File: src/rtl/chess_countdown_if.sv
// Game-control inputs and clock-display outputs of the chess countdown timer.
interface chess_countdown_if;
  logic       p1;
  logic       p2;
  logic       Load;
  logic       ff;
  logic [1:0] time_sel;
  logic       inc_en;
  logic [6:0] p1_min;
  logic [6:0] p2_min;
  logic [5:0] p1_sec;
  logic [5:0] p2_sec;
  logic       p1_flag;
  logic       p2_flag;
  logic       tick;

  // Game-state controller side
  modport master (
    output p1, p2, Load, ff, time_sel, inc_en,
    input  p1_min, p2_min, p1_sec, p2_sec, p1_flag, p2_flag, tick
  );

  // Countdown timer side
  modport slave (
    input  p1, p2, Load, ff, time_sel, inc_en,
    output p1_min, p2_min, p1_sec, p2_sec, p1_flag, p2_flag, tick
  );
endinterface

File: src/rtl/chess_countdown.sv
// Two-player chess clock: per-player mm:ss countdown with a one-second prescaler,
// per-move increment bonus and sticky time-expired flags.
module chess_countdown #(
  parameter int unsigned TICK_DIV = 50_000_000,
  parameter int unsigned INC_SEC  = 2
) (
  input logic               Clock,
  input logic               Reset,
  chess_countdown_if.slave  bus
);

  typedef enum logic [2:0] {
    StIdle, StLoaded, StRunP1, StRunP2, StHalt, StExpired
  } state_e;

  typedef enum logic [1:0] {LastNone, LastP1, LastP2} last_e;

  localparam logic [25:0] PresMax = 26'(TICK_DIV - 1);

  state_e      state_q, state_d;
  last_e       last_q, last_d;
  logic [25:0] presc_q, presc_d;
  logic [6:0]  p1_min_q, p1_min_d, p2_min_q, p2_min_d;
  logic [5:0]  p1_sec_q, p1_sec_d, p2_sec_q, p2_sec_d;
  logic        p1_flag_q, p1_flag_d, p2_flag_q, p2_flag_d;
  logic        tick_q, tick_d;

  function automatic logic [6:0] preset_min(input logic [1:0] sel);
    logic [6:0] m;
    unique case (sel)
      2'b00:   m = 7'd1;
      2'b01:   m = 7'd3;
      2'b10:   m = 7'd5;
      default: m = 7'd10;
    endcase
    return m;
  endfunction

  // mm:ss minus one second, borrowing from minutes; 00:00 stays put.
  function automatic logic [12:0] dec_time(input logic [6:0] m, input logic [5:0] s);
    logic [12:0] r;
    if (s != 6'd0)      r = {m, s - 6'd1};
    else if (m != 7'd0) r = {m - 7'd1, 6'd59};
    else                r = 13'd0;
    return r;
  endfunction

  // mm:ss plus the bonus, carrying into minutes and clamping at 99:59.
  function automatic logic [12:0] add_bonus(input logic [6:0] m, input logic [5:0] s);
    logic [6:0]  s_sum;
    logic [6:0]  m_sum;
    logic [12:0] r;
    s_sum = {1'b0, s} + 7'(INC_SEC);
    m_sum = m;
    if (s_sum >= 7'd60) begin
      s_sum = s_sum - 7'd60;
      m_sum = m_sum + 7'd1;
    end
    if (m_sum > 7'd99) r = {7'd99, 6'd59};
    else               r = {m_sum, s_sum[5:0]};
    return r;
  endfunction

  // Next-state: ff > Load > single running player > hold.
  always_comb begin
    state_d   = state_q;
    last_d    = last_q;
    presc_d   = presc_q;
    p1_min_d  = p1_min_q;
    p1_sec_d  = p1_sec_q;
    p2_min_d  = p2_min_q;
    p2_sec_d  = p2_sec_q;
    p1_flag_d = p1_flag_q;
    p2_flag_d = p2_flag_q;
    tick_d    = 1'b0;

    if (bus.ff) begin
      state_d   = StIdle;
      last_d    = LastNone;
      presc_d   = '0;
      p1_min_d  = '0;
      p1_sec_d  = '0;
      p2_min_d  = '0;
      p2_sec_d  = '0;
      p1_flag_d = 1'b0;
      p2_flag_d = 1'b0;
    end else if (bus.Load) begin
      state_d   = StLoaded;
      last_d    = LastNone;
      presc_d   = '0;
      p1_min_d  = preset_min(bus.time_sel);
      p1_sec_d  = '0;
      p2_min_d  = preset_min(bus.time_sel);
      p2_sec_d  = '0;
      p1_flag_d = 1'b0;
      p2_flag_d = 1'b0;
    end else begin
      unique case (state_q)
        StLoaded, StHalt, StRunP1, StRunP2: begin
          if (bus.p1 && !bus.p2) begin
            last_d = LastP1;
            if (state_q != StRunP1) begin
              state_d = StRunP1;
              presc_d = '0;
              // P2 just handed the move over: credit P2's bonus.
              if (last_q == LastP2 && bus.inc_en && !p2_flag_q)
                {p2_min_d, p2_sec_d} = add_bonus(p2_min_q, p2_sec_q);
            end else if (presc_q == PresMax) begin
              presc_d = '0;
              tick_d  = 1'b1;
              {p1_min_d, p1_sec_d} = dec_time(p1_min_q, p1_sec_q);
              if (p1_min_d == 7'd0 && p1_sec_d == 6'd0) begin
                p1_flag_d = 1'b1;
                state_d   = StExpired;
              end
            end else begin
              presc_d = presc_q + 26'd1;
            end
          end else if (bus.p2 && !bus.p1) begin
            last_d = LastP2;
            if (state_q != StRunP2) begin
              state_d = StRunP2;
              presc_d = '0;
              if (last_q == LastP1 && bus.inc_en && !p1_flag_q)
                {p1_min_d, p1_sec_d} = add_bonus(p1_min_q, p1_sec_q);
            end else if (presc_q == PresMax) begin
              presc_d = '0;
              tick_d  = 1'b1;
              {p2_min_d, p2_sec_d} = dec_time(p2_min_q, p2_sec_q);
              if (p2_min_d == 7'd0 && p2_sec_d == 6'd0) begin
                p2_flag_d = 1'b1;
                state_d   = StExpired;
              end
            end else begin
              presc_d = presc_q + 26'd1;
            end
          end else if (!bus.p1 && !bus.p2) begin
            // Nobody running: pause after a run, otherwise stay loaded.
            if (state_q == StRunP1 || state_q == StRunP2) begin
              state_d = StHalt;
              presc_d = '0;
            end
          end
          // p1 && p2 is illegal: everything holds.
        end
        default: ;  // StIdle and StExpired wait for Load or ff
      endcase
    end
  end

  // State and registered outputs; Reset clears asynchronously.
  always_ff @(posedge Clock or negedge Reset) begin
    if (!Reset) begin
      state_q   <= StIdle;
      last_q    <= LastNone;
      presc_q   <= '0;
      p1_min_q  <= '0;
      p1_sec_q  <= '0;
      p2_min_q  <= '0;
      p2_sec_q  <= '0;
      p1_flag_q <= 1'b0;
      p2_flag_q <= 1'b0;
      tick_q    <= 1'b0;
    end else begin
      state_q   <= state_d;
      last_q    <= last_d;
      presc_q   <= presc_d;
      p1_min_q  <= p1_min_d;
      p1_sec_q  <= p1_sec_d;
      p2_min_q  <= p2_min_d;
      p2_sec_q  <= p2_sec_d;
      p1_flag_q <= p1_flag_d;
      p2_flag_q <= p2_flag_d;
      tick_q    <= tick_d;
    end
  end

  assign bus.p1_min  = p1_min_q;
  assign bus.p1_sec  = p1_sec_q;
  assign bus.p2_min  = p2_min_q;
  assign bus.p2_sec  = p2_sec_q;
  assign bus.p1_flag = p1_flag_q;
  assign bus.p2_flag = p2_flag_q;
  assign bus.tick    = tick_q;

endmodule

File: src/flat_wrapper.sv
// flat-port wrapper written by rule: the top's interface ports become plain ports
module chess_countdown_flat 
#(
  parameter int unsigned TICK_DIV = 50_000_000,
  parameter int unsigned INC_SEC  = 2
)
  (Clock, Reset, bus_p1, bus_p2, bus_Load, bus_ff, bus_time_sel, bus_inc_en, bus_p1_min, bus_p2_min, bus_p1_sec, bus_p2_sec, bus_p1_flag, bus_p2_flag, bus_tick);
  chess_countdown_if bus_i ();
  input logic Clock;
  input logic Reset;
  input wire logic [$bits(bus_i.p1)-1:0] bus_p1;
  input wire logic [$bits(bus_i.p2)-1:0] bus_p2;
  input wire logic [$bits(bus_i.Load)-1:0] bus_Load;
  input wire logic [$bits(bus_i.ff)-1:0] bus_ff;
  input wire logic [$bits(bus_i.time_sel)-1:0] bus_time_sel;
  input wire logic [$bits(bus_i.inc_en)-1:0] bus_inc_en;
  output wire logic [$bits(bus_i.p1_min)-1:0] bus_p1_min;
  output wire logic [$bits(bus_i.p2_min)-1:0] bus_p2_min;
  output wire logic [$bits(bus_i.p1_sec)-1:0] bus_p1_sec;
  output wire logic [$bits(bus_i.p2_sec)-1:0] bus_p2_sec;
  output wire logic [$bits(bus_i.p1_flag)-1:0] bus_p1_flag;
  output wire logic [$bits(bus_i.p2_flag)-1:0] bus_p2_flag;
  output wire logic [$bits(bus_i.tick)-1:0] bus_tick;
  assign bus_i.p1 = bus_p1;
  assign bus_i.p2 = bus_p2;
  assign bus_i.Load = bus_Load;
  assign bus_i.ff = bus_ff;
  assign bus_i.time_sel = bus_time_sel;
  assign bus_i.inc_en = bus_inc_en;
  assign bus_p1_min = bus_i.p1_min;
  assign bus_p2_min = bus_i.p2_min;
  assign bus_p1_sec = bus_i.p1_sec;
  assign bus_p2_sec = bus_i.p2_sec;
  assign bus_p1_flag = bus_i.p1_flag;
  assign bus_p2_flag = bus_i.p2_flag;
  assign bus_tick = bus_i.tick;
  chess_countdown #(.TICK_DIV(TICK_DIV), .INC_SEC(INC_SEC)) u_core (.Clock(Clock), .Reset(Reset), .bus(bus_i));
endmodule
File: config.mk
export PLATFORM = asap7
export DESIGN_NAME = chess_countdown_flat
export DESIGN_NICKNAME = d
export VERILOG_FILES = /design/src/rtl/chess_countdown_if.sv /design/src/rtl/chess_countdown.sv /design/src/flat_wrapper.sv
export SDC_FILE = /design/constraint.sdc
export NUM_CORES = 1
export LEC_CHECK = 0
export ABC_AREA = 0
export BUFFER_PORTS_ARGS = -buffer_cell BUFx4_ASAP7_75t_R
export CAP_MARGIN = 30
export CORE_MARGIN = 1.5
export CORE_UTILIZATION = 47
export CORNER = TC
export DETAILED_ROUTE_END_ITERATION = 10
export PLACE_DENSITY = 0.77
export REMOVE_ABC_BUFFERS = 1
export SYNTH_ARGS = -nofsm -noshare
export SYNTH_HDL_FRONTEND = slang
export SYNTH_SLANG_ARGS = --single-unit
export TNS_END_PERCENT = 20
File: constraint.sdc
# times in ps, capacitances in fF
create_clock -name Clock -period 450 [get_ports Clock]
set_clock_uncertainty 5 [all_clocks]
set_input_delay 90 -clock Clock [delete_from_list [all_inputs] [get_ports Clock]]
set_output_delay 90 -clock Clock [all_outputs]
set_load 10 [all_outputs]
# Word level (Yosys, flattened, before mapping)
# Cells that the tools add are included.
classes:
  n_addsub: 11
  magnitude_cmp: 4
  n_reduce_logical: 43
  n_mux: 124
  n_eq_ne: 23
ops:
  columns: ["op", "n"]
  rows:
  - ["2-to-1 mux 26 bit", 10]
  - ["2-to-1 mux 13 bit", 19]
  - ["2-to-1 mux 7 bit", 33]
  - ["2-to-1 mux 6 bit", 20]
  - ["2-to-1 mux 3 bit", 13]
  - ["adder 26 x 1 -> 26 bit (second input constant)", 1]
  - ["equality test 26 bit (second input constant)", 1]
  - ["2-to-1 mux 1 bit", 23]
  - ["AND reduction 6 bit", 3]
  - ["nonzero test 3 bit", 6]
  - ["!= test 4 bit (second input constant)", 4]
  - ["nonzero test 4 bit", 4]
  - ["adder 6 x 2 -> 7 bit (second input constant)", 2]
  - ["adder 7 x 1 -> 7 bit (second input constant)", 2]
  - [">= comparator 7 x 6 -> 1 bit (second input constant)", 2]
  - ["greater-than comparator 7 bit (second input constant)", 2]
  - ["logical NOT 7 bit", 2]
  - ["nonzero test 7 bit", 2]
  - ["subtractor 7 x 1 -> 7 bit (second input constant)", 2]
  - ["logical NOT 6 bit", 2]
  - ["one-hot mux 4 bit (3 select lines)", 1]
  - ["nonzero test 6 bit", 2]
  - ["subtractor 6 x 1 -> 6 bit (second input constant)", 2]
  - ["subtractor 6 bit (second input constant)", 2]
  - ["22 further kinds", 45]
totals:
  regBits: 60
  wordCells: 215
  output_inout_bits: 29

# Depth between registers and ports, before layout
# Gate-level depths: netlist of run 1.
logic_depth:
  word_depth: 20
  mapped_depth: 10
  depth_no_buf: 7

# Least setup slack after synthesis of run 1
# OpenSTA, ideal clock, no wires.
synth_path:
  path_type: "input port to flip-flop"
  startpoint: "input bus_ff"
  endpoint: "register u_core.presc_q[23]"
  t_arrival_ps: 371.8
  setup_time_ps: 18.8
  t_required_ps: 426.2
  path_stages: 9
  slack_ps: 54.4
  cell_sequence: "BUFx2 NOR2x1 OA21x2 AO21x1 AO211x2 BUFx2 OR5x1 XOR2x2 AND2x2"
synth_between:
  elab_chain_len: 2
  word_cells_on_any_way: 5
  cone_classes: "mux: 1; reduce/logical: 4"
synth_lines:
  columns: ["item", "line_no", "source"]
  rows:
  - ["start: declaration", "flat_wrapper.sv:14", "input wire logic [$bits(bus_i.ff)-1:0] bus_ff;"]
  - ["nonzero test 5 bit (no source line) or nonzero test 3 bit (tied branches)", null, null]
  - ["AND reduction 3 bit (no source line)", null, null]
  - ["end signal: assignment", "chess_countdown.sv:167", "presc_q <= presc_d;"]
  - ["end: declaration", "chess_countdown.sv:22", "logic [25:0] presc_q, presc_d;"]
# Several ways; a longest one is shown, not always the timed one.
# A chain may end at the register's enable or synchronous reset.

# Worst setup path in the final report of run 1
layout_path:
  startpoint: "register u_core.presc_q[22]"
  endpoint: "register u_core.p1_min_q[2], in the netlist u_core.bus.p1_min[2]"
layout_between:
  elab_chain_len: 3
layout_lines:
  columns: ["item", "line_no", "source"]
  rows:
  - ["equality test 26 bit", "chess_countdown.sv:108", "end else if (presc_q == PresMax) begin"]
  - ["!= test 4 bit (no source line)", null, null]
  - ["AND reduction 6 bit (no source line)", null, null]
  - ["end signal: assignment", "chess_countdown.sv:168", "p1_min_q <= p1_min_d;"]
  - ["end: declaration", "chess_countdown.sv:23", "logic [6:0] p1_min_q, p1_min_d, p2_min_q, p2_min_d;"]
# Every way passes these cells.

==> run summary, run 1 <==
RUN STATUS
------------------------------------------------------------------------------------------------------
Status                                                                                    finished clean

CLOCK TREE
------------------------------------------------------------------------------------------------------
Insertion delay to the later sink of the worst-skew pair                                         64 ps
Number of H-tree branching levels                                                                    3
Postcts setup bufs                                                                                   0
Cell at the root of the clock tree                                                        BUFx4_ASAP7_75t_R
Clock tree from TritonCTS                                                                        built
Clock buffer depth                                                                                   2
Clock transition at the register clock pins on the worst setup and hold paths after CTS          23 ps
Clock buffers created by TritonCTS                                                                   9
Resize count post-CTS                                                                                0
Number of hold-repair buffers added at the cts stage                                                 0
Clk sinks                                                                                           60

POWER
------------------------------------------------------------------------------------------------------
Reported leakage power                                                                         64.4 nW
Max IR drop VDD                                                                                1.19 mV
Final Power                                                                                   0.412 mW
Power per cell area                                                                        5030 mW/mm²

SYNTH
------------------------------------------------------------------------------------------------------
Synth warn                                                                                           1
Commonest register cell after synthesis                                                   DFFASRHQNx1_ASAP7_75t_R
Top cell type's share of synthesized area                                                        31.4%
Top cell type by total area after synthesis                                               DFFASRHQNx1_ASAP7_75t_R
Asr flop ratio synth                                                                              100%
Share of synthesized area occupied by flip-flops and latches                                     31.4%
Biggest area contributors in the synthesized netlist                                      DFFASRHQNx1_ASAP7_75t_R (31%), AO21x1_ASAP7_75t_R (4.7%), AND3x1_ASAP7_75t_R (4.5%)
Distinct cells, synth                                                                               38
Post-synthesis cell count                                                                          569
Netlist area before placement                                                                 72.4 µm²
Average size of a mapped cell                                                                0.127 µm²
Flip-flop and latch count after synthesis                                                           60

GRT
------------------------------------------------------------------------------------------------------
Global Route Usage Sum                                                                           7.94%
Global-route track usage on M4                                                                   2.11%
Routing usage on M2                                                                              18.5%
Routing usage on M3                                                                              15.8%
Sum of overflow across all layers after global routing                                               0
GRT Max-Usage Layer                                                                                 M2
Largest net degree at the start of global routing                                                   61
Number of global-route vias before repair                                                         5193
Wire length of the first global-routing pass                                                   2540 µm

LAYOUT
------------------------------------------------------------------------------------------------------
Total number of nets in the final design                                                           667
Post-route cell area                                                                          82.0 µm²
# fillers                                                                                          804
Share of cells above drive strength 1                                                            29.7%
Util after Layout                                                                                54.6%
Ant. Diodes                                                                                          0
Layout overhead on the synthesized area                                                          13.1%

WORST SETUP PATH
------------------------------------------------------------------------------------------------------
R2R depth                                                                                            7
Cell chain of the critical path                                                           OR5x1 > OR3x1 > OR4x1 > OA211x2 > OR2x2 > OR4x1 > OA211x2
Slowest stage cell on the critical path                                                   DFFASRHQNx1_ASAP7_75t_R
Max stage delay on crit path                                                                     78 ps
R2R Path Start                                                                            u_core.presc_q[22]$_DFFE_PN0P_
Required time of the worst setup path                                                           503 ps
Reg-to-Reg End                                                                            u_core.bus.p1_min[2]$_DFFE_PN0P_
Kind of launch point of the worst setup path                                                  register
Setup slack, reg-to-reg                                                                          29 ps
CP Class                                                                                       reg2reg
Crit-path max FO                                                                                    15
Worst EP arrival                                                                                475 ps
Critical Path End Type                                                                        register

ROUTE
------------------------------------------------------------------------------------------------------
Avg WL per Cell                                                                                2.06 µm
Via/cell ratio                                                                                    7.50
Post-route DRC violation count                                                                       0
Antenna-violating nets left                                                                          0
Iteration-0 DRC Markers                                                                            155
Number of iterations in the first detailed-routing pass                                              6
Total routed wirelength                                                                        1550 µm
Vias after detailed routing                                                                       5648

MIN PATH
------------------------------------------------------------------------------------------------------
Kind of path behind the tightest hold check                                                   in2async

STA
------------------------------------------------------------------------------------------------------
Number of hold-slack violations in the final timing report                                           0
Setup repair after global routing missed its margin                                                 no
Final critical-path share of the clock period                                                    93.6%
Slew of the pin with the lowest slew margin                                                     150 ps
Final number of setup-violating endpoints                                                            0
Max Slew Vio Count                                                                                   0
Time the final worst path needs with I/O delays and setup                                       421 ps
Worst Hold Margin                                                                              45.7 ps
Max Fclk                                                                                      2370 MHz
Total negative slack for setup checks                                                             0 ps
Relative slew slack                                                                              53.2%

FLOORPLAN
------------------------------------------------------------------------------------------------------
Core Box Area                                                                                  150 µm²
Initial core utilization                                                                         48.2%
Floorplan die width                                                                            15.4 µm
Area enclosed by the die boundary                                                              238 µm²
Die outline height                                                                             15.4 µm
Row count                                                                                           45
I/O pin total                                                                                       38

PLACE
------------------------------------------------------------------------------------------------------
Final estimated routing congestion in global placement                                           0.571
Detailed Place HPWL                                                                            1150 µm
Total cell area at the placement stage                                                        80.3 µm²
Port Buffer Count                                                                                   37

FLOW RUN
------------------------------------------------------------------------------------------------------
Max-cap viol count                                                                                   0

[cells by family after synthesis]
kind of cell,count (synthesis),synth area share [%]
compound gates,146,23.2
xor+xnor,23,5.09
fa+ha+maj,1,0.181
buf+inv,96,7.69
flops,60,31.4
other cells,1,0.0604
simple gates,242,32.4
[cells in the final DEF (no fill, tap or decap), types with 3 or more instances in the layout]
master and instances:
AO221x1_ASAP7_75t_R 3, AND2x2_ASAP7_75t_R 33, AND3x1_ASAP7_75t_R 37, OA22x2_ASAP7_75t_R 4, AO21x1_ASAP7_75t_R 39, AND5x1_ASAP7_75t_R 3
TIEHIx1_ASAP7_75t_R 60, AOI21x1_ASAP7_75t_R 13, NAND2x1_ASAP7_75t_R 26, XOR2x2_ASAP7_75t_R 8, BUFx3_ASAP7_75t_R 23, OR3x1_ASAP7_75t_R 37
OR2x2_ASAP7_75t_R 21, OR4x1_ASAP7_75t_R 18, AO22x1_ASAP7_75t_R 3, DFFASRHQNx1_ASAP7_75t_R 60, AO211x2_ASAP7_75t_R 3, OAI22x1_ASAP7_75t_R 4
BUFx4_ASAP7_75t_R 46, INVx1_ASAP7_75t_R 55, OR5x1_ASAP7_75t_R 11, OA211x2_ASAP7_75t_R 12, NAND3x1_ASAP7_75t_R 7, AND4x1_ASAP7_75t_R 18
INVx3_ASAP7_75t_R 3, OAI21x1_ASAP7_75t_R 27, NOR2x1_ASAP7_75t_R 22, XNOR2x2_ASAP7_75t_R 15, AO32x1_ASAP7_75t_R 11, OA21x2_ASAP7_75t_R 20
NOR3x1_ASAP7_75t_R 6
[area by class of cell]
cell class,instances,area (µm²),area share [%]
Timing Repair Buffer,60,5.79,7.06
Inverter,55,2.41,2.93
Clock inverter,5,0.423,0.516
Multi-Input combinational cell,412,44.1,53.8
Sequential cell,60,22.7,27.7
Tie cell,60,2.62,3.20
Clock buffer,11,1.27,1.55
Tap cell,90,2.62,3.20
[sequential cells by signal, summed over array words and instances, names as in the netlist]
name,flops
u_core.bus.p1_flag,1
u_core.bus.p1_min,7
u_core.bus.p1_sec,6
u_core.bus.p2_flag,1
u_core.bus.p2_min,7
u_core.bus.p2_sec,6
u_core.bus.tick,1
u_core.last_q,2
u_core.presc_q,26
u_core.state_q,3
[where the power goes]
group | switching, mW | internal (mW)
Sequential | 0.0108 | 0.102
Clock | 0.0640 | 0.0560
Combinational | 0.104 | 0.0754
[worst max-delay path by stage]
stage / startpoint / to / slack, ps / depth (start not counted)
finish: u_core.presc_q[22]$_DFFE_PN0P_ / u_core.bus.p1_min[2]$_DFFE_PN0P_ / 29 / 7
global route: u_core.presc_q[22]$_DFFE_PN0P_ / u_core.bus.p1_min[2]$_DFFE_PN0P_ / 23 / 7
CTS: u_core.presc_q[22]$_DFFE_PN0P_ / u_core.bus.p1_min[2]$_DFFE_PN0P_ / 31 / 7
detailed placement: u_core.presc_q[22]$_DFFE_PN0P_ / u_core.bus.p1_min[2]$_DFFE_PN0P_ / 35 / 7
global placement: u_core.presc_q[22]$_DFFE_PN0P_ / u_core.bus.p1_min[2]$_DFFE_PN0P_ / 43 / 7
floorplan: u_core.bus.p2_sec[5]$_DFFE_PN0P_ / u_core.state_q[2]$_DFFE_PN0P_ / 28 / 7
[worst max-delay path: cells and delay by family, from the launching register on]
family           cells  cell delay (ps)
AO/OA/AOI/OAI        2               83
AND/OR/NAND/NOR      5              245
flip-flops           1               78
[synth_stat cells (all sizes together), types with 12 or more instances]
| cell type | n |
|---|---|
| XNOR2 | 15 |
| OA21 | 20 |
| OR4 | 18 |
| OA211 | 12 |
| DFFASRHQN | 60 |
| OR2 | 21 |
| AND4 | 19 |
| BUF | 41 |
| NOR2 | 22 |
| OAI21 | 27 |
| OR3 | 37 |
| AOI21 | 13 |
| AND2 | 33 |
| AND3 | 37 |
| AO21 | 39 |
| NAND2 | 26 |
| INV | 55 |
[layer usage]
layer,up-vias,routed length [µm]
M1,2150,-
M2,3042,567
M3,404,777
M4,50,170
M5,2,34
M6,0,1
M7,-,0
[per-stage QoR]
stage               cells  setup slack, ps
floorplan             587             27.7
global placement      737             43.3
detailed placement    737             35.4
CTS                   753             31.5
global route          753             22.8
finish                753             28.7
Power figures use the tool's default switching activity.
==> inputs of run 2 (changes only) <==
--- a/config.mk
+++ b/config.mk
@@ -8,11 +8,13 @@
 export ABC_AREA = 0
 export BUFFER_PORTS_ARGS = -buffer_cell BUFx4_ASAP7_75t_R
 export CAP_MARGIN = 30
+export CELL_PAD_IN_SITES_DETAIL_PLACEMENT = 2
+export CELL_PAD_IN_SITES_GLOBAL_PLACEMENT = 2
 export CORE_MARGIN = 1.5
-export CORE_UTILIZATION = 47
+export CORE_UTILIZATION = 41
 export CORNER = TC
 export DETAILED_ROUTE_END_ITERATION = 10
-export PLACE_DENSITY = 0.77
+export PLACE_DENSITY = 0.93
 export REMOVE_ABC_BUFFERS = 1
 export SYNTH_ARGS = -nofsm -noshare
 export SYNTH_HDL_FRONTEND = slang
==> run summary, run 2 (synthesis results as in run 1) <==
RUN STATUS
------------------------------------------------------------------------------------------------------
Status                                                                                    finished clean   unchanged

GRT
------------------------------------------------------------------------------------------------------
Largest net degree at the start of global routing                                                   61   unchanged
Sum of overflow across all layers after global routing                                               0   unchanged
Global Route Usage Sum                                                                           9.07%   was 7.94%
Number of global-route vias before repair                                                         5758   was 5193
Wire length of the first global-routing pass                                                   3110 µm   was 2540 µm

STA
------------------------------------------------------------------------------------------------------
Time the final worst path needs with I/O delays and setup                                       420 ps   was 421 ps
Max Fclk                                                                                      2380 MHz   was 2370 MHz
Final number of setup-violating endpoints                                                            0   unchanged
Max Slew Vio Count                                                                                   0   unchanged
Final setup slack of the worst path                                                            29.8 ps   was 28.7 ps
Setup repair after global routing missed its margin                                                 no   unchanged
Slew of the pin with the lowest slew margin                                                     160 ps   was 150 ps
Number of hold-slack violations in the final timing report                                           0   unchanged
Worst Hold Margin                                                                              45.2 ps   was 45.7 ps
Final critical-path share of the clock period                                                    93.4%   was 93.6%
Relative slew slack                                                                              50.0%   was 53.2%
Total negative slack for setup checks                                                             0 ps   unchanged

POWER
------------------------------------------------------------------------------------------------------
Power per cell area                                                                        5300 mW/mm²   was 5030 mW/mm²
Net switching power                                                                           0.181 mW   was 0.178 mW
Sw Share                                                                                         41.4%   was 43.3%
P_int                                                                                         0.257 mW   was 0.233 mW
Logic pwr share                                                                                  42.4%   was 43.5%
Reg power frac                                                                                   25.7%   was 27.4%
Max IR drop VDD                                                                                1.31 mV   was 1.19 mV
Power share of the clock group                                                                   31.9%   was 29.1%
Reported leakage power                                                                         65.2 nW   was 64.4 nW

LAYOUT
------------------------------------------------------------------------------------------------------
Post-route cell area                                                                          82.7 µm²   was 82.0 µm²
Area of all sequential standard cells                                                         22.7 µm²   unchanged
Multi-input gate area in the final layout                                                     44.1 µm²   unchanged
Register containing the most flip-flops in the final layout                               u_core.presc_q   unchanged
# fillers                                                                                         1139   was 804
Ant. Diodes                                                                                          0   unchanged
Layout overhead on the synthesized area                                                          14.2%   was 13.1%
Total number of nets in the final design                                                           670   was 667
Number of flip-flops in the largest register                                                        26   unchanged
Share of cells above drive strength 1                                                            30.0%   was 29.7%
Top library cells by usage in the layout, fill and taps aside                             DFFASRHQNx1_ASAP7_75t_R (60), TIEHIx1_ASAP7_75t_R (60), INVx1_ASAP7_75t_R (55)   unchanged

FLOORPLAN
------------------------------------------------------------------------------------------------------
Die outline height                                                                             16.3 µm   was 15.4 µm
Row count                                                                                           48   was 45
Floorplan die width                                                                            16.3 µm   was 15.4 µm
Area enclosed by the die boundary                                                              265 µm²   was 238 µm²
I/O pin total                                                                                       38   unchanged
Initial core utilization                                                                         42.3%   was 48.2%
Core Box Area                                                                                  171 µm²   was 150 µm²

CLOCK TREE
------------------------------------------------------------------------------------------------------
Clk sinks                                                                                           60   unchanged
Clock buffers created by TritonCTS                                                                   9   unchanged
Resize count post-CTS                                                                                0   unchanged
Clock transition at the register clock pins on the worst setup and hold paths after CTS          21 ps   was 23 ps
Clock buffer depth                                                                                   2   unchanged
Postcts setup bufs                                                                                   0   unchanged
Number of hold-repair buffers added at the cts stage                                                 0   unchanged
Cell at the root of the clock tree                                                        BUFx4_ASAP7_75t_R   unchanged
Number of H-tree branching levels                                                                    3   unchanged
Clock tree from TritonCTS                                                                        built   unchanged
Insertion delay to the later sink of the worst-skew pair                                         63 ps   was 64 ps

WORST SETUP PATH
------------------------------------------------------------------------------------------------------
Worst EP arrival                                                                                473 ps   was 475 ps
Crit-path max FO                                                                                    15   unchanged
Required time of the worst setup path                                                           503 ps   about the same
CP Class                                                                                       reg2reg   unchanged
Critical Path End Type                                                                        register   unchanged
Kind of launch point of the worst setup path                                                  register   unchanged

ROUTE
------------------------------------------------------------------------------------------------------
Vias after detailed routing                                                                       5909   was 5648
Total routed wirelength                                                                        1990 µm   was 1550 µm
Avg WL per Cell                                                                                2.61 µm   was 2.06 µm
Antenna-violating nets left                                                                          0   unchanged
Number of iterations in the first detailed-routing pass                                              4   was 6
Iteration-0 DRC Markers                                                                            147   was 155
Post-route DRC violation count                                                                       0   unchanged
Via/cell ratio                                                                                    7.75   was 7.50

PLACE
------------------------------------------------------------------------------------------------------
Post-placement setup slack                                                                     38.6 ps   was 35.4 ps
Final estimated routing congestion in global placement                                           0.588   was 0.571
Port Buffer Count                                                                                   37   unchanged
Detailed Place HPWL                                                                            1480 µm   was 1150 µm
Total cell area at the placement stage                                                        80.7 µm²   was 80.3 µm²

FLOW RUN
------------------------------------------------------------------------------------------------------
Max-cap viol count                                                                                   0   unchanged

MIN PATH
------------------------------------------------------------------------------------------------------
Kind of path behind the tightest hold check                                                   in2async   unchanged

==> run 2: cell count changes in the layout (fill, tap and decap cells not counted) <==
| cell | delta |
|---|---|
| INVx3_ASAP7_75t_R | -1 |
| BUFx8_ASAP7_75t_R | +1 |
| BUFx10_ASAP7_75t_R | +2 |
| INVx5_ASAP7_75t_R | -2 |
| BUFx3_ASAP7_75t_R | +3 |
==> run 2: path summary, 6_finish.rpt <==
path,startpoint,endpoint,slack (ps),depth (start not counted)
max,u_core.presc_q[21]$_DFFE_PN0P_,u_core.bus.p1_min[2]$_DFFE_PN0P_,30,7
min,Reset,u_core.presc_q[19]$_DFFE_PN0P_,45,1
max reg2reg,u_core.presc_q[21]$_DFFE_PN0P_,u_core.bus.p1_min[2]$_DFFE_PN0P_,30,7
min reg2reg,u_core.presc_q[15]$_DFFE_PN0P_,u_core.presc_q[15]$_DFFE_PN0P_,67,2
max in group asynchronous,Reset,u_core.presc_q[6]$_DFFE_PN0P_,354,1
min in group Clock,bus_ff,u_core.bus.p1_min[1]$_DFFE_PN0P_,62,3
==> run 2: power groups by stage <==
| stage | Sequential [mW] | Combinational [mW] | Clock [mW] |
|---|---|---|---|
| after floorplan | 0.119 | 0.140 | 0 |
| after global placement | 0.115 | 0.180 | 0 |
| after detailed placement | 0.115 | 0.184 | 0 |
| after CTS | 0.112 | 0.185 | 0.141 |
| after global routing | 0.113 | 0.192 | 0.147 |
| final | 0.112 | 0.186 | 0.140 |
==> run 2: critical path, cell delays in order (launching register included) <==
cell and delay [ps]:
DFFASRHQNx1_ASAP7_75t_R 78, OR5x1_ASAP7_75t_R 68, OR3x1_ASAP7_75t_R 37, OR4x1_ASAP7_75t_R 50, OA211x2_ASAP7_75t_R 44, OR2x2_ASAP7_75t_R 45, OR4x1_ASAP7_75t_R 44, OA211x2_ASAP7_75t_R 38
==> run 2: layer usage <==
layer | wire length (µm) | track usage (%) | vias up | share of wire [%]
M6 | 0 | 0 | 0 | 0
M7 | 0 | 0 | - | 0
M2 | 713 | 19.3 | 3386 | 36
M4 | 150 | 1.81 | 39 | 7.5
M1 | - | - | 2156 | -
M5 | 35 | 1.90 | 0 | 1.8
M3 | 1090 | 20.5 | 328 | 55
==> run 2: area by class of cell <==
class | instances | share of cell area [%]
Tap cell | 96 | 3.38
Timing Repair Buffer | 63 | 7.32
Clock buffer | 14 | 2.24
Multi-Input combinational cell | 412 | 53.3
Sequential cell | 60 | 27.5
Inverter | 55 | 2.91
Tie cell | 60 | 3.17
Clock inverter | 2 | 0.176
==> run 2: metrics by stage <==
step | instances | power, mW | utilization, %
final | 762 | 0.438 | 48.2
after global placement | 746 | 0.295 | 47.1
after global routing | 762 | 0.452 | 48.2
after floorplan | 587 | 0.259 | -
after CTS | 762 | 0.438 | 48.2
after detailed placement | 746 | 0.299 | 47.1
==> inputs of run 3 (changes only) <==
--- a/config.mk
+++ b/config.mk
@@ -14,7 +14,7 @@
 export CORE_UTILIZATION = 41
 export CORNER = TC
 export DETAILED_ROUTE_END_ITERATION = 10
-export PLACE_DENSITY = 0.93
+export PLACE_DENSITY_LB_ADDON = 0.1
 export REMOVE_ABC_BUFFERS = 1
 export SYNTH_ARGS = -nofsm -noshare
 export SYNTH_HDL_FRONTEND = slang
==> run summary, run 3 (synthesis results as in run 1) <==
STA
------------------------------------------------------------------------------------------------------
Setup repair after global routing missed its margin                                                 no   unchanged
Slew of the pin with the lowest slew margin                                                     183 ps   was 160 ps
Max Fclk                                                                                      2450 MHz   was 2380 MHz
Worst Hold Margin                                                                              39.9 ps   was 45.2 ps
Relative slew slack                                                                              42.8%   was 50.0%
Max Slew Vio Count                                                                                   0   unchanged
Number of hold-slack violations in the final timing report                                           0   unchanged
Time the final worst path needs with I/O delays and setup                                       407 ps   was 420 ps
Final number of setup-violating endpoints                                                            0   unchanged
Final setup slack of the worst path                                                            42.6 ps   was 29.8 ps
Total negative slack for setup checks                                                             0 ps   unchanged
Final critical-path share of the clock period                                                    90.5%   was 93.4%

POWER
------------------------------------------------------------------------------------------------------
Reported leakage power                                                                         65.0 nW   was 65.2 nW
Power per cell area                                                                        5120 mW/mm²   was 5300 mW/mm²
Max IR drop VDD                                                                                1.20 mV   was 1.31 mV

ROUTE
------------------------------------------------------------------------------------------------------
Number of iterations in the first detailed-routing pass                                              4   unchanged
Post-route DRC violation count                                                                       0   unchanged
Via/cell ratio                                                                                    7.68   was 7.75
Vias after detailed routing                                                                       5860   was 5909
Iteration-0 DRC Markers                                                                            116   was 147
Total routed wirelength                                                                        1910 µm   was 1990 µm
Avg WL per Cell                                                                                2.50 µm   was 2.61 µm
Antenna-violating nets left                                                                          0   unchanged

FLOORPLAN
------------------------------------------------------------------------------------------------------
Core Box Area                                                                                  171 µm²   unchanged
Area enclosed by the die boundary                                                              265 µm²   unchanged
Row count                                                                                           48   unchanged
Initial core utilization                                                                         42.3%   unchanged
Floorplan die width                                                                            16.3 µm   unchanged
Die outline height                                                                             16.3 µm   unchanged
I/O pin total                                                                                       38   unchanged

CLOCK TREE
------------------------------------------------------------------------------------------------------
Cell at the root of the clock tree                                                        BUFx4_ASAP7_75t_R   unchanged
Clock buffers created by TritonCTS                                                                   9   unchanged
Clk sinks                                                                                           60   unchanged
Number of hold-repair buffers added at the cts stage                                                 0   unchanged
Postcts setup bufs                                                                                   0   unchanged
Clock transition at the register clock pins on the worst setup and hold paths after CTS          21 ps   about the same
Clock tree from TritonCTS                                                                        built   unchanged
Insertion delay to the later sink of the worst-skew pair                                         64 ps   was 63 ps
Number of H-tree branching levels                                                                    3   unchanged
Resize count post-CTS                                                                                0   unchanged
Clock buffer depth                                                                                   2   unchanged

PLACE
------------------------------------------------------------------------------------------------------
Detailed Place HPWL                                                                            1440 µm   was 1480 µm
Total cell area at the placement stage                                                        80.9 µm²   was 80.7 µm²
Post-placement setup slack                                                                     46.4 ps   was 38.6 ps
Final estimated routing congestion in global placement                                           0.566   was 0.588
Port Buffer Count                                                                                   37   unchanged

GRT
------------------------------------------------------------------------------------------------------
Wire length of the first global-routing pass                                                   3020 µm   was 3110 µm
Number of global-route vias before repair                                                         5686   was 5758
Global Route Usage Sum                                                                           8.83%   was 9.07%
Largest net degree at the start of global routing                                                   61   unchanged
Sum of overflow across all layers after global routing                                               0   unchanged

LAYOUT
------------------------------------------------------------------------------------------------------
Register containing the most flip-flops in the final layout                               u_core.presc_q   unchanged
Ant. Diodes                                                                                          0   unchanged
# fillers                                                                                         1194   was 1139
Top library cells by usage in the layout, fill and taps aside                             DFFASRHQNx1_ASAP7_75t_R (60), TIEHIx1_ASAP7_75t_R (60), INVx1_ASAP7_75t_R (55)   unchanged
Total number of nets in the final design                                                           672   was 670
Share of cells above drive strength 1                                                            30.1%   was 30.0%
Post-route cell area                                                                          82.6 µm²   was 82.7 µm²
Layout overhead on the synthesized area                                                          14.0%   was 14.2%
Util after Layout                                                                                48.2%   about the same
Number of flip-flops in the largest register                                                        26   unchanged

WORST SETUP PATH
------------------------------------------------------------------------------------------------------
Required time of the worst setup path                                                           491 ps   was 503 ps
Worst EP arrival                                                                                448 ps   was 473 ps
Critical path endpoint                                                                    u_core.bus.p1_min[1]$_DFFE_PN0P_   was u_core.bus.p1_min[2]$_DFFE_PN0P_
Critical Path End Type                                                                        register   unchanged
Crit-path max FO                                                                                    11   was 15
R2R Path Start                                                                            u_core.presc_q[21]$_DFFE_PN0P_   unchanged
Setup slack, reg-to-reg                                                                          43 ps   was 30 ps
CP Class                                                                                       reg2reg   unchanged
Reg-to-Reg End                                                                            u_core.bus.p1_min[1]$_DFFE_PN0P_   was u_core.bus.p1_min[2]$_DFFE_PN0P_
Kind of launch point of the worst setup path                                                  register   unchanged
R2R depth                                                                                            8   was 7
Start point of the critical path                                                          u_core.presc_q[21]$_DFFE_PN0P_   unchanged

FLOW RUN
------------------------------------------------------------------------------------------------------
Max-cap viol count                                                                                   0   unchanged

MIN PATH
------------------------------------------------------------------------------------------------------
Kind of path behind the tightest hold check                                                   in2async   unchanged

RUN STATUS
------------------------------------------------------------------------------------------------------
Status                                                                                    finished clean   unchanged

==> run 3: cell type report <==
class | instances | area [µm²] | area share (%)
Clock buffer | 12 | 1.50 | 1.82
Clock inverter | 3 | 0.219 | 0.265
Inverter | 55 | 2.41 | 2.91
Multi-Input combinational cell | 412 | 44.1 | 53.4
Sequential cell | 60 | 22.7 | 27.5
Tap cell | 96 | 2.80 | 3.39
Tie cell | 60 | 2.62 | 3.18
Timing Repair Buffer | 65 | 6.23 | 7.54
==> run 3: layer usage <==
metal | share of wire, % | vias to the layer above | global-route usage [%] | wire length, µm
M1 | - | 2159 | - | -
M2 | 40 | 3441 | 20.0 | 765
M3 | 53 | 230 | 19.0 | 1010
M4 | 5.6 | 30 | 2.03 | 106
M5 | 1.5 | 0 | 1.46 | 29
M6 | 0 | 0 | 0 | 0
M7 | 0 | - | 0 | 0
==> run 3: through the flow <==
| stage | std cells | total power, mW |
|---|---|---|
| final | 763 | 0.423 |
| after floorplan | 587 | 0.259 |
| after detailed placement | 748 | 0.300 |
| after global routing | 763 | 0.440 |
| after CTS | 763 | 0.425 |
| after global placement | 748 | 0.298 |
==> run 3: how the worst min path moves through the flow <==
stage / to / slack (ps) / cells after the start
5_1_grt: u_core.presc_q[2]$_DFFE_PN0P_ / 46 / 1
3_5_place_dp: u_core.presc_q[15]$_DFFE_PN0P_ / 66 / 2
6_report: u_core.presc_q[2]$_DFFE_PN0P_ / 40 / 1
2_1_floorplan: u_core.bus.p1_sec[4]$_DFFE_PN0P_ / 63 / 1
3_3_place_gp: u_core.presc_q[15]$_DFFE_PN0P_ / 66 / 2
4_1_cts: u_core.presc_q[2]$_DFFE_PN0P_ / 49 / 1
==> run 3: power by group <==
part | switching, mW | internal, mW | total [mW]
Combinational | 0.107 | 0.0773 | 0.185
Clock | 0.0609 | 0.0644 | 0.125
Sequential | 0.0111 | 0.102 | 0.113
Total | 0.179 | 0.244 | 0.423
==> run 3: worst max-delay path, stage by stage (launching register included) <==
cell and delay [ps]:
DFFASRHQNx1_ASAP7_75t_R 80, OR5x1_ASAP7_75t_R 69, OR3x1_ASAP7_75t_R 37, OR4x1_ASAP7_75t_R 45, OA211x2_ASAP7_75t_R 41, OR2x2_ASAP7_75t_R 41, BUFx3_ASAP7_75t_R 33, AOI211x1_ASAP7_75t_R 16
AO21x1_ASAP7_75t_R 18
